===== config.mk =====
export PLATFORM = asap7
export DESIGN_NAME = rom_fetch_ctrl
export DESIGN_NICKNAME = d
export VERILOG_FILES = /design/src/rtl/rom_fetch_ctrl.sv
export SDC_FILE = /design/constraint.sdc
export NUM_CORES = 1
export LEC_CHECK = 0
export BUFFER_PORTS_ARGS = -buffer_cell BUFx2_ASAP7_75t_R
export CAP_MARGIN = 20
export CORE_MARGIN = 0.5
export CORE_UTILIZATION = 47
export CORNER = TC
export CTS_CLUSTER_DIAMETER = 5
export CTS_CLUSTER_SIZE = 30
export DETAILED_ROUTE_END_ITERATION = 10
export PLACE_DENSITY = 0.78
export SYNTH_ARGS = -nofsm -noshare
export SYNTH_HDL_FRONTEND = slang
export SYNTH_SLANG_ARGS = --single-unit

===== constraint.sdc =====
# times in ps, capacitances in fF
create_clock -name clk -period 250 [get_ports clk]
set_clock_uncertainty 15 [all_clocks]
set_input_delay 25 -clock clk [delete_from_list [all_inputs] [get_ports clk]]
set_output_delay 25 -clock clk [all_outputs]
set_load 1 [all_outputs]

===== src/rtl/rom_fetch_ctrl.sv =====
// rom_fetch_ctrl: instruction-side fetch responder.
// Converts the core's byte PC into a word address, runs a req/ack handshake with
// instruction memory, and returns the fetched word with a one-cycle rom_rdy pulse.
// Misaligned, out-of-range and timed-out fetches raise a sticky fault that only
// a reset clears.
module rom_fetch_ctrl #(
    parameter logic [31:0] BASE_ADDR = 32'h0040_0000,
    parameter int          AW        = 12,
    parameter int          TIMEOUT   = 255
) (
    input  logic          clk,
    input  logic          sys_rst_n,
    input  logic [31:0]   pc,
    output logic [31:0]   instr,
    output logic          rom_rdy,
    output logic          mem_req,
    output logic [AW-1:0] mem_addr,
    input  logic          mem_ack,
    input  logic [31:0]   mem_rdata,
    output logic          fault,
    output logic [1:0]    fault_code
);

    typedef enum logic [1:0] {
        IDLE  = 2'd0,
        REQ   = 2'd1,
        DONE  = 2'd2,
        FAULT = 2'd3
    } fetchState_e;

    localparam logic [31:0] NOP_INSTR   = 32'h0000_0013;
    localparam logic [31:0] DEPTH_WORDS = 32'd1 << AW;
    localparam logic [7:0]  TIMEOUT_CNT = 8'(TIMEOUT);

    localparam logic [1:0] CODE_NONE     = 2'd0;
    localparam logic [1:0] CODE_MISALIGN = 2'd1;
    localparam logic [1:0] CODE_RANGE    = 2'd2;
    localparam logic [1:0] CODE_TIMEOUT  = 2'd3;

    fetchState_e r_state;
    fetchState_e w_stateNext;

    logic [31:0]   r_instr;
    logic          r_romRdy;
    logic          r_memReq;
    logic [AW-1:0] r_memAddr;
    logic          r_fault;
    logic [1:0]    r_faultCode;
    logic [7:0]    r_cnt;

    logic [31:0]   w_instrNext;
    logic          w_romRdyNext;
    logic          w_memReqNext;
    logic [AW-1:0] w_memAddrNext;
    logic          w_faultNext;
    logic [1:0]    w_faultCodeNext;
    logic [7:0]    w_cntNext;

    logic [31:0]   w_offset;
    logic [31:0]   w_wordOff;
    logic [AW-1:0] w_wordIdx;
    logic          w_below;
    logic [1:0]    w_chkCode;
    logic [7:0]    w_cntInc;

    // Address check on the live pc: unsigned offset from the base, where any
    // pc below the base counts as out of range rather than wrapping around.
    assign w_offset  = pc - BASE_ADDR;
    assign w_wordOff = w_offset >> 2;
    assign w_wordIdx = w_wordOff[AW-1:0];
    assign w_below   = (pc < BASE_ADDR);
    assign w_cntInc  = r_cnt + 8'd1;

    // Misalignment takes precedence over the range check.
    always_comb begin
        w_chkCode = CODE_NONE;
        if (pc[1:0] != 2'b00) begin
            w_chkCode = CODE_MISALIGN;
        end else if (w_below || (w_wordOff >= DEPTH_WORDS)) begin
            w_chkCode = CODE_RANGE;
        end
    end

    // State and registered outputs; reset drops everything immediately, so an
    // in-flight request is simply abandoned.
    always_ff @(posedge clk or negedge sys_rst_n) begin
        if (!sys_rst_n) begin
            r_state     <= IDLE;
            r_instr     <= NOP_INSTR;
            r_romRdy    <= 1'b0;
            r_memReq    <= 1'b0;
            r_memAddr   <= '0;
            r_fault     <= 1'b0;
            r_faultCode <= CODE_NONE;
            r_cnt       <= 8'd0;
        end else begin
            r_state     <= w_stateNext;
            r_instr     <= w_instrNext;
            r_romRdy    <= w_romRdyNext;
            r_memReq    <= w_memReqNext;
            r_memAddr   <= w_memAddrNext;
            r_fault     <= w_faultNext;
            r_faultCode <= w_faultCodeNext;
            r_cnt       <= w_cntNext;
        end
    end

    // Next-state: IDLE and DONE both launch a fetch of the current pc, REQ
    // waits for ack or timeout, and FAULT is terminal until reset.
    always_comb begin
        w_stateNext = r_state;
        case (r_state)
            IDLE, DONE: begin
                w_stateNext = (w_chkCode == CODE_NONE) ? REQ : FAULT;
            end
            REQ: begin
                if (mem_ack) begin
                    w_stateNext = DONE;
                end else if (w_cntInc == TIMEOUT_CNT) begin
                    w_stateNext = FAULT;
                end
            end
            FAULT: begin
                w_stateNext = FAULT;
            end
            default: begin
                w_stateNext = IDLE;
            end
        endcase
    end

    // Next values for the registered outputs; instr only changes on an ack
    // in REQ, so it holds the last good word through DONE and FAULT.
    always_comb begin
        w_instrNext     = r_instr;
        w_romRdyNext    = 1'b0;
        w_memReqNext    = r_memReq;
        w_memAddrNext   = r_memAddr;
        w_faultNext     = r_fault;
        w_faultCodeNext = r_faultCode;
        w_cntNext       = r_cnt;
        case (r_state)
            IDLE, DONE: begin
                if (w_chkCode == CODE_NONE) begin
                    w_memReqNext  = 1'b1;
                    w_memAddrNext = w_wordIdx;
                    w_cntNext     = 8'd0;
                end else begin
                    w_memReqNext    = 1'b0;
                    w_faultNext     = 1'b1;
                    w_faultCodeNext = w_chkCode;
                end
            end
            REQ: begin
                if (mem_ack) begin
                    w_instrNext  = mem_rdata;
                    w_memReqNext = 1'b0;
                    w_romRdyNext = 1'b1;
                end else begin
                    w_cntNext = w_cntInc;
                    if (w_cntInc == TIMEOUT_CNT) begin
                        w_memReqNext    = 1'b0;
                        w_faultNext     = 1'b1;
                        w_faultCodeNext = CODE_TIMEOUT;
                    end
                end
            end
            FAULT: begin
                w_memReqNext = 1'b0;
            end
            default: begin
                w_memReqNext = 1'b0;
            end
        endcase
    end

    assign instr      = r_instr;
    assign rom_rdy    = r_romRdy;
    assign mem_req    = r_memReq;
    assign mem_addr   = r_memAddr;
    assign fault      = r_fault;
    assign fault_code = r_faultCode;

endmodule


[After elaboration in Yosys (flattened, before gate mapping)]
Index checks and enable logic that the tools add are counted.
Operators by class
  shift operators: 0
  $mul: 0
  div/mod/pow operators: 0
  add/sub/neg operators: 2
  mux-type cells: 22
  magnitude comparators: 2
  bitwise operators: 0
  equality and inequality tests: 9
  reductions and logical operators: 10
Operators by type and width (number)
  $lt 32x23->1 const B: 1
  $sub 32x23->32 const B: 1
  $ge 30x13->1 const B: 1
  $mux 8: 2
  $pmux 8 s2: 1
  $mux 2: 7
  $add 8x1->8 const B: 1
  $eq 8x8->1 const B: 1
  $mux 1: 8
  $ne 2x2->1 const B: 4
  $pmux 2 s3: 1
  $eq 2x2->1 const B: 2
  $logic_not 2->1: 2
  $pmux 2 s2: 1
  $reduce_and 2->1: 2
  $reduce_and 4->1: 1
  $reduce_bool 2->1: 2
  $ne 3x3->1 const B: 1
  $pmux 1 s3: 1
  $reduce_and 3->1: 1
  $eq 2x1->1 const B: 1
  $pmux 1 s2: 1
  $reduce_or 2->1: 1
  $logic_or 1x1->1: 1
Word-level totals
  bits in registers: 59
  bits in read-only memories: 0
  bits in latches: 0
  memories kept: 0
  input port bits: 67
  RAM bits: 0
  word-level logic and storage cells: 53

[Longest topological paths before layout]
Gate-level depths: netlist (run 1).
  depth after elaboration: 8
  depth in mapped cells: 5

[Least setup slack after synthesis (run 1)]
Ideal clock, no wire load.
  kind: register to register
  from: register r_cnt[2]
  to: register r_faultCode[0], in the netlist fault_code[0]
  cell stages (with the launch flop): 6
  slack: -20.1 ps
  arrival time: 227.3 ps
  data required time: 207.1 ps
  library setup time: 27.9 ps
  cells stage by stage: DFFASRHQNx1 BUFx2 OR5x1 OR4x1 OA21x2 OAI21x1
On the way
  longest elaborated chain between the ends: 4
Ends and longest elaborated chain
  start, declared: RTL line 49  | logic [7:0] r_cnt;
  start signal, assigned: RTL line 104  | r_cnt <= w_cntNext;
  $add 8x1->8: RTL line 72  | assign w_cntInc = r_cnt + 8'd1;
  $eq 8x8->1: RTL line 161  | if (w_cntInc == TIMEOUT_CNT) begin
  $ne 2x2->1 (no source line)
  $reduce_and 4->1 (no source line)
  end signal, assigned: RTL line 103  | r_faultCode <= w_faultCodeNext;
  end, declared: RTL line 48  | logic [1:0] r_faultCode;
No other way between the ends.
A chain may end at the register's enable or synchronous reset.

[Worst setup path in the final report (run 1)]
Ends and elaborated chain as after synthesis.

==> impl_results.md, run 1 <==
* GR Util M2 at roughly a quarter
* Netlist cell types at 25
* Worst path cell trace: OR5x1, OR4x1, OA21x2, OAI21x1
* Tmin final at 254 ps
* Crit path max fanout at 4
* # nets final at between 600 and 700
* Slew @ Worst Pin at 103 ps
* Worst Hold Endpoint: fault_code[1]$_DFFE_PN0P_
* Clock slew at reported path FFs at 32 ps
* M3 Use GR at 21.9%
* DIE HEIGHT at 10.6 um
* Pre-antenna DRT Iters at 4
* PwrDens at 6290 nW/um2
* Number of synthesized register bits at 59
* Area Overhead vs Synth at 51.0%
* Avg Vias per Cell at roughly 5.8
* Synthesized area per cell at 0.140 um2
* Final period util at 102%
* All-Layer GR Usage at 10.6%
* VDD IR max at 3470 uV
* Final setup margin at -3.76 ps
* Setup CP Type: flip-flop to flip-flop
* H-tree levels at 3
* Outcome: finished, violations left
* Most Crowded Layer GR: M2
* CP startpoint kind: flip-flop
* Normalized max-slew margin at 68.0%
* Clock Path Buffers at 2
* Post-Place Worst Slack at -15.6 ps
* DRT iter0 DRCs at approximately 120
* Worst flop-to-flop path startpoint: r_cnt[2]$_DFFE_PN0P_
* Crit Reg-Reg Endpoint: fault_code[0]$_DFFE_PN0P_
* I/O Pins at 116
* Routability cong. at 0.552
* I/O Buffers at around 120
* Drt wl/cell at ~1.5 um
* Max_cap viols at 0
* TNS Setup at -9.67 ps
* R2R setup slack at -4 ps
* CP required at 275 ps
* Share of the synthesized area in the top cell type at 51.8%
* Routed wire length at ~970 um
* Core area at 89.8 um2
* Slew Viols, Final at 0
* Largest net degree at the start of global routing at 34
* Largest cells by area after synthesis: DFFASRHQNx1 (52%), AND2x2 (8.3%), AO21x1 (7.5%), INVx1 (6.4%), OR5x1 (4.3%)
* Ys flop type: DFFASRHQNx1
* Vias in the first global route at 3708
* Synth warn at 1
* First-pass GRT wire length at 1.55 mm
* Die Area at approximately 110 um2
* Die width at 10.6 um
* Fin. Hold Viols at 0
* # setup viols final at 4
* Cell Area, Synth at ~43 um2
* Initial Utilization at roughly half
* Largest area contributor in the netlist: DFFASRHQNx1
* Worst-Skew Late Latency at 60 ps
* Arr. time, crit path at 278 ps
* CTS root buf: BUFx2
* Diode count at 0
* RSZ-0062 raised after global routing: yes
* GRT M4 Usage at 3.70%
* Hold Path Class: primary input to flip-flop
* DP HPWL at 643 um
* Worst Min Path Start: pc[0]
* Post-DRT Antenna Nets at 0
* Worst Reg-to-Reg Cells at 4
* Worst-path cell with the longest stage delay: DFFASRHQNx1
* Remaining global-route overflow at 0
* Final design utilization at just over 70%
* Clock sink count at 59
* Row count at 35
* CP max stage delay at roughly 65 ps
* Post-synthesis sequential area ratio at 51.8%
* Hold depth at 5
* Syn Inst Count at 308
* Share of cells above drive strength 1 at between 50% and 60%
* DRC at 0
* CTS tree: done
* CP Capture Type: flip-flop
* FMAX at 3940 MHz
* Failing checks: negative setup slack
* Fraction of registers with async set or reset after synthesis at 100%
* Leak at 57.1 nW
* CTS Buf Count at 9
* DR vias at about 3800
-- metal layers --
layer  up-vias  wire [um]
M7           -          0
M6           0          0
M5           0         31
M4          50        124
M3         308        481
M2        1960        337
M1        1509          -
-- kinds of logic after synthesis --
| group | Yosys count | share of synthesized area [%] |
|---|---|---|
| buffers and inverters | 78 | 9.09 |
| AO/OA/AOI/OAI | 67 | 16.0 |
| flip-flops | 59 | 51.8 |
| other | 1 | 0.101 |
| XOR/XNOR | 3 | 1.11 |
| AND/OR/NAND/NOR | 100 | 21.9 |
-- power by group --
part / total [mW] / switching (mW) / leakage (nW) / internal [mW]
clock network: 0.184 / 0.102 / 1.62 / 0.0820
logic: 0.0650 / 0.0286 / 46.6 / 0.0363
registers: 0.162 / 0.0000673 / 8.83 / 0.161
-- cell type report --
type	instances	area (um2)
Clock inverter	3	0.233
Timing Repair Buffer	225	17.1
Multi-Input combinational cell	170	16.9
Clock buffer	13	1.21
Tap cell	70	2.04
Inverter	63	2.77
Sequential cell	59	22.4
Fill cell	439	24.6
Tie cell	59	2.58
-- state kept, by name (all words and copies together) (netlist names) --
register	count
mem_addr	12
fault_code	2
r_state	2
mem_req	1
rom_rdy	1
instr	32
r_cnt	8
fault	1
-- cells in the mapped netlist (4+ instances only) --
master and number:
AND2x2 41, AND3x1 5, AO21x1 37, BUFx2 14, DFFASRHQNx1 59, INVx1 63, NAND2x1 4, NOR2x1 13
OA21x2 15, OAI21x1 7, OR2x2 6, OR4x1 7, OR5x1 16
-- worst max-delay path, delay by kind of cell (launching register included) --
family          cells  cell delay [ps]
compound gates      2               40
flops               1               65
simple gates        2              112
-- how the worst max path moves through the flow --
| stage | cells past startpoint | endpoint | startpoint | slack (ps) |
|---|---|---|---|---|
| floorplan | 4 | fault_code[0]$_DFFE_PN0P_ | r_cnt[3]$_DFFE_PN0P_ | -6 |
| global placement | 5 | r_cnt[3]$_DFFE_PN0P_ | pc[16] | -12 |
| detailed placement | 5 | r_cnt[3]$_DFFE_PN0P_ | pc[16] | -16 |
| CTS | 4 | fault_code[0]$_DFFE_PN0P_ | r_cnt[2]$_DFFE_PN0P_ | -4 |
| global route | 4 | r_state[1]$_DFFE_PN0P_ | r_cnt[6]$_DFFE_PN0P_ | -10 |
| finish | 4 | fault_code[0]$_DFFE_PN0P_ | r_cnt[2]$_DFFE_PN0P_ | -4 |
-- placed cells by master (no fill, tap or decap), types with 2 or more instances in the layout --
cell type / n
XOR2x2: 2
OA21x2: 15
AO21x1: 37
OAI21x1: 7
BUFx10: 2
NOR2x1: 13
AO211x2: 2
TIEHIx1: 59
INVx3: 2
AND3x1: 4
DFFASRHQNx1: 59
AND5x1: 3
BUFx2: 207
OR3x1: 2
AO221x1: 3
OR2x2: 6
OR5x1: 16
BUFx3: 24
INVx1: 62
AND2x2: 41
BUFx6f: 5
AND4x1: 2
NAND2x1: 4
OR4x1: 7
-- per-stage QoR --
stage	hold WS (ps)	std cells	power, mW	cell area (um2)
6_report	2.37	662	0.410	65.2
5_1_grt	0.555	662	0.424	65.2
4_1_cts	0.266	654	0.408	64.6
3_5_place_dp	33.0	563	0.210	57.6
3_3_place_gp	32.2	563	0.210	57.6
2_1_floorplan	-16.7	366	0.180	45.8
-- timing repair --
action                     4_1_cts  5_1_grt
hold endpoints to repair        68        7
pin swaps                        3        2
setup buffers                    1        1
hold buffers                    74        7
gates resized for setup          1        0
setup endpoints to repair        5        7
Power figures use the tool's default switching activity.
==> run 2, diff against run 1 <==
--- a/config.mk
+++ b/config.mk
@@ -6,8 +6,7 @@
 export NUM_CORES = 1
 export LEC_CHECK = 0
 export BUFFER_PORTS_ARGS = -buffer_cell BUFx2_ASAP7_75t_R
-export CAP_MARGIN = 20
-export CORE_MARGIN = 0.5
+export CAP_MARGIN = 25
 export CORE_UTILIZATION = 47
 export CORNER = TC
 export CTS_CLUSTER_DIAMETER = 5
==> impl_results.md, run 2 (synthesis gave the netlist of run 1 again) <==
* Outcome: finished, violations left
* Failing checks: negative setup slack
* Fill cell count at 434 (-1.1%)
* Fin. Hold Viols at 0 (unchanged)
* Post-DRT Antenna Nets at 0 (unchanged)
* DR vias at 3823 (-0.10%)
* Max_cap viols at 0 (unchanged)
* Dpl cell area at 57.6 um2 (about the same)
* Max reg flops at 32 (unchanged)
* Commonest non-fill, non-tap cell in the layout: BUFx2
* Crit Reg-Reg Endpoint: fault_code[0]$_DFFE_PN0P_
* Final setup margin at -3.04 ps (+0.715 ps)
* Storage cell area at 22.4 um2 (unchanged)
* Avg Vias per Cell at 5.76 (-0.41%)
* Clock sink count at 59 (unchanged)
* All-Layer GR Usage at 9.70% (-0.93 points)
* Most frequent cells in the layout: BUFx2 (209), INVx1 (62), DFFASRHQNx1 (59), TIEHIx1 (59), AND2x2 (41)
* DRC at 0 (unchanged)
* Remaining global-route overflow at 0 (unchanged)
* Multi-input gate area at 16.9 um2 (unchanged)
* Routed wire length at 1.04 mm (+6.3%)
* Tmin final at 253 ps (-0.715 ps)
* DP HPWL at 717 um (+12%)
* DIE HEIGHT at 11.6 um (+9.5%)
* R2R setup slack at -3 ps (about the same)
* Final period util at 101% (-0.29 points)
* FMAX at 3950 MHz (+0.28%)
* I/O Pins at 116 (unchanged)
* Worst-Skew Late Latency at 60 ps (about the same)
* Clock Path Buffers at 2 (unchanged)
* DRT iter0 DRCs at 97 (-20%)
* Final design utilization at 72.6% (about the same)
* CP startpoint kind: flip-flop
* Leak at 57.0 nW (-0.18%)
* Row count at 35 (unchanged)
* Normalized max-slew margin at 77.9% (+9.9 points)
* CP Launch Point: r_cnt[2]$_DFFE_PN0P_
* First-pass GRT wire length at 1.71 mm (+11%)
* Setup CP Type: flip-flop to flip-flop
* Share of cells above drive strength 1 at 52.7% (+0.16 points)
* Diode count at 0 (unchanged)
* Hold Path Class: primary input to async pin
* Die Area at 134 um2 (+20%)
* VDD IR max at 2260 uV (-35%)
* Routability cong. at 0.563 (+1.9%)
* Die width at 11.6 um (+9.5%)
* Vias in the first global route at 3695 (-0.35%)
* Pre-antenna DRT Iters at 4 (unchanged)
* CTS tree: done
* # nets final at 656 (+0.31%)
* Area Overhead vs Synth at 51.0% (about the same)
* Slew @ Worst Pin at 70.8 ps (-31.8 ps)
* M3 WL post-DR at 515 um (+7.1%)
* Largest net degree at the start of global routing at 37 (+8.8%)
* Initial Utilization at 48.1% (unchanged)
* CTS root buf: BUFx2
* CTS Buf Count at 9 (unchanged)
* Drt wl/cell at 1.56 um (+5.9%)
* PwrDens at 6220 nW/um2 (-1.2%)
* Arr. time, crit path at 279 ps (about the same)
* Worst flop-to-flop path startpoint: r_cnt[2]$_DFFE_PN0P_
* Final instance area at 65.2 um2 (about the same)
* Crit path max fanout at 4 (unchanged)
* Core area at 89.8 um2 (unchanged)
* Clock slew at reported path FFs at 30 ps (-2 ps)
* I/O Buffers at 115 (unchanged)
* Slew Viols, Final at 0 (unchanged)
* CP Capture Type: flip-flop
* H-tree levels at 3 (unchanged)
* Worst Reg-to-Reg Cells at 4 (unchanged)
* Routed length on M2 at 357 um (+5.9%)
* DR WL M4 at 128 um (+3.2%)
* RSZ-0062 raised after global routing: yes
* CP required at 276 ps (about the same)
* # setup viols final at 4 (unchanged)
## run 2: final cells by class
type                    count  share of cell area [%]
clock inverters             3                   0.380
flip-flops and latches     59                    34.3
inverters                  63                    4.25
multi-input cells         170                    25.9
clock buffers              13                    1.81
repair buffers            227                    26.3
well taps                  70                    3.13
tie cells                  59                    3.96
## run 2: where the power goes
group          internal [mW]  leakage, nW  switching (mW)
sequential             0.162         8.83       0.0000677
combinational         0.0362         46.5          0.0283
clock                 0.0789         1.58           0.100
total                  0.277         57.0           0.129
## run 2: worst max path at each step
stage	slack (ps)	cells after the start	endpoint
after global routing	-8	4	r_state[1]$_DFFE_PN0P_
after detailed placement	-15	5	r_cnt[3]$_DFFE_PN0P_
after floorplan	-6	4	fault_code[0]$_DFFE_PN0P_
after global placement	-13	5	r_cnt[3]$_DFFE_PN0P_
final	-3	4	fault_code[0]$_DFFE_PN0P_
after CTS	-5	4	r_state[1]$_DFFE_PN0P_
## run 2: metal layers
| metal | GRT usage (%) | share of wire [%] | up-vias |
|---|---|---|---|
| M1 | - | - | 1513 |
| M7 | 0 | 0 | - |
| M4 | 4.34 | 12 | 43 |
| M2 | 21.2 | 34 | 1982 |
| M5 | 2.80 | 3.2 | 0 |
| M3 | 19.3 | 50 | 285 |
| M6 | 0 | 0 | 0 |
## run 2: worst max-delay path, cell delays in order (launching register included)
cell and delay [ps]:
DFFASRHQNx1 66, OR5x1 58, OR4x1 54, OA21x2 32, OAI21x1 8
## run 2: stage by stage
stage               power [mW]  hold slack (ps)  TNS, ps  setup slack, ps  instances
finish                   0.405             10.5    -8.32            -3.04        664
global route             0.420             6.65    -25.6            -7.50        664
CTS                      0.407            0.388    -11.7            -5.10        661
detailed placement       0.209             20.0     -208            -14.6        564
global placement         0.209             19.3     -174            -12.6        564
floorplan                0.180            -16.7    -11.0            -6.49        366
## run 2: repair_timing
action / in CTS / in global routing
cloned: 0 / 0
setup endpoints to repair: 4 / 9
setup buffers: 0 / 1
endpoints found under the hold margin: 107 / 2
resized for setup: 0 / 1
pin swaps: 3 / 4
hold buffers: 81 / 2
==> run 3, diff against run 2 <==
==> constraint.sdc (replaced) <==
# times in ps, capacitances in fF
create_clock -name clk -period 250 [get_ports clk]
set_clock_uncertainty 15 [all_clocks]
set_input_delay 50 -clock clk [delete_from_list [all_inputs] [get_ports clk]]
set_output_delay 50 -clock clk [all_outputs]
set_load 1 [all_outputs]
==> impl_results.md, run 3 (synthesis gave the netlist of run 1 again) <==
* Outcome: finished, violations left
* Failing checks: negative setup slack
* M3 WL post-DR at 452 um (-12%)
* Avg Vias per Cell at 5.83 (+1.2%)
* Clock sink count at 59 (unchanged)
* Multi-input gate area at 17.0 um2 (+1.0%)
* Die Area at 134 um2 (unchanged)
* Fill cell count at 470 (+8.3%)
* Die width at 11.6 um (unchanged)
* CP max stage delay at 65 ps (about the same)
* First-pass GRT wire length at 1.50 mm (-12%)
* VDD IR max at 2410 uV (+7.0%)
* Clock Path Buffers at 2 (unchanged)
* I/O Buffers at 115 (unchanged)
* RSZ-0062 raised after global routing: yes
* Worst-Skew Late Latency at 63 ps (+3 ps)
* CP startpoint kind: flip-flop
* DR WL M4 at 130 um (+1.6%)
* Fin. Hold Viols at 0 (unchanged)
* Crit path max fanout at 4 (unchanged)
* Max_cap viols at 0 (unchanged)
* # nets final at 612 (-6.7%)
* CP delay by family, top: simple AND/OR/NAND/NOR gates
* Routability cong. at 0.561 (-0.28%)
* Drt wl/cell at 1.54 um (-1.2%)
* CTS Buf Count at 9 (unchanged)
* CP Capture Type: flip-flop
* Commonest non-fill, non-tap cell in the layout: BUFx2
* Normalized max-slew margin at 78.5% (+0.64 points)
* DR vias at 3612 (-5.5%)
* CTS tree: done
* Routed length on M2 at 334 um (-6.4%)
* Core area at 89.8 um2 (unchanged)
* Leak at 55.1 nW (-3.3%)
* Worst path cell trace: OR5x1, OR4x1, NAND2x1, AND2x2
* DRT iter0 DRCs at 55 (-43%)
* Final cell count without fillers at 620 (-6.6%)
* Post-Place Worst Slack at -28.9 ps (-14.3 ps)
* Dpl cell area at 58.2 um2 (+1.1%)
* Row count at 35 (unchanged)
* Area Overhead vs Synth at 44.5%
* # setup viols final at 1 (-3)
* Diode count at 0 (unchanged)
* CTS root buf: BUFx2
* Most frequent cells in the layout: BUFx2 (151), INVx1 (62), DFFASRHQNx1 (59), TIEHIx1 (59), AND2x2 (41)
* Pre-antenna DRT Iters at 5 (+1)
* Setup CP Type: flip-flop to flip-flop
* FMAX at 3990 MHz (+1.0%)
* Share of cells above drive strength 1 at 49.1% (-3.6 points)
* Placed cells at 569 (+0.89%)
* Slew @ Worst Pin at 68.7 ps (-2.04 ps)
* DP HPWL at 730 um (+1.8%)
* Worst-path cell with the longest stage delay: DFFASRHQNx1
* Vias in the first global route at 3305 (-11%)
* Routed wire length at 955 um (-7.7%)
* Hold Path Class: primary input to flip-flop
* Max reg flops at 32 (unchanged)
* Remaining global-route overflow at 0 (unchanged)
* CP required at 278 ps (+2 ps)
* CP Buf/Inv Count at 0 (unchanged)
* Slew Viols, Final at 0 (unchanged)
* Largest net degree at the start of global routing at 34 (-8.1%)
* I/O Pins at 116 (unchanged)
* Tmin final at 251 ps (-2.53 ps)
* DRC at 0 (unchanged)
* PwrDens at 6310 nW/um2 (+1.6%)
* All-Layer GR Usage at 8.62% (-1.1 points)
* Initial Utilization at 48.1% (unchanged)
* DIE HEIGHT at 11.6 um (unchanged)
* Final setup margin at -0.508 ps (+2.53 ps)
* Top Layer Used: M5
* Storage cell area at 22.4 um2 (unchanged)
* Final period util at 100% (-1.0 points)
* Final instance area at 62.3 um2 (-4.4%)
* Clock slew at reported path FFs at 31 ps (+2 ps)
* Arr. time, crit path at 279 ps (about the same)
* H-tree levels at 3 (unchanged)
* Post-DRT Antenna Nets at 0 (unchanged)
-- run 3: cell types whose count changed in the layout (fill, tap and decap cells not counted) --
cell and delta:
BUFx8 +1, AND5x2 +1, AND5x1 -1, BUFx2 -58, BUFx10 -1, INVx4 +1, BUFx3 +12, INVx5 +1
-- run 3: power by group --
group | internal, mW | leakage [nW] | switching (mW) | total, mW
sequential | 0.161 | 8.83 | 0.0000644 | 0.161
combinational | 0.0269 | 44.7 | 0.0247 | 0.0517
clock | 0.0723 | 1.60 | 0.108 | 0.181
-- run 3: tightest hold or removal path, cell delays in order --
cell	delay (ps)
BUFx2	15
AND2x2	19
AO21x1	18
-- run 3: routing by layer --
layer  up-vias  track usage, %
M6           0               0
M3         253            16.3
M2        1886            18.4
M5           0            3.66
M7           -               0
M1        1425               -
M4          48            4.52
-- run 3: worst paths after layout --
| kind | start | to | slack, ps | depth (start not counted) |
|---|---|---|---|---|
| worst max-delay path | r_cnt[3]$_DFFE_PN0P_ | r_state[1]$_DFFE_PN0P_ | -0.5 | 4 |
| worst min-delay path | mem_rdata[0] | instr[0]$_DFFE_PN1P_ | 6 | 3 |
| worst max register to register | r_cnt[3]$_DFFE_PN0P_ | r_state[1]$_DFFE_PN0P_ | -0.5 | 4 |
| worst min register to register | mem_req$_DFFE_PN0P_ | mem_req$_DFFE_PN0P_ | 40 | 1 |
| max in group asynchronous | sys_rst_n | instr[0]$_DFFE_PN1P_ | 149 | 4 |
| min in group asynchronous | sys_rst_n | instr[5]$_DFFE_PN0P_ | 14 | 4 |
-- run 3: per-stage QoR --
| stage | setup TNS [ps] | total power, mW | util (%) | hold slack [ps] |
|---|---|---|---|---|
| after detailed placement | -580 | 0.212 | 64.8 | 41.7 |
| after CTS | -8.11 | 0.390 | 67.1 | 0.383 |
| final | -0.508 | 0.394 | 69.4 | 5.79 |
| after global placement | -535 | 0.211 | 64.8 | 42.1 |
| after global routing | -23.3 | 0.408 | 69.4 | 0.0384 |
| after floorplan | -93.6 | 0.180 | - | 8.33 |
-- run 3: final cells by class --
class                   count  share of cell area, %
clock inverters             5                  0.702
multi-input cells         170                   27.3
inverters                  63                   4.44
repair buffers            183                   22.6
flip-flops and latches     59                   35.9
clock buffers              11                   1.61
tie cells                  59                   4.14
well taps                  70                   3.27
-- run 3: repair_timing --
item                                    4_1_cts  5_1_grt
hold buffers                                  5       22
pin swaps                                     5        5
resized for setup                             0        1
setup buffers                                 3        6
endpoints found under the setup margin        2        8
cloned                                        0        0
hold endpoints to repair                     15       22
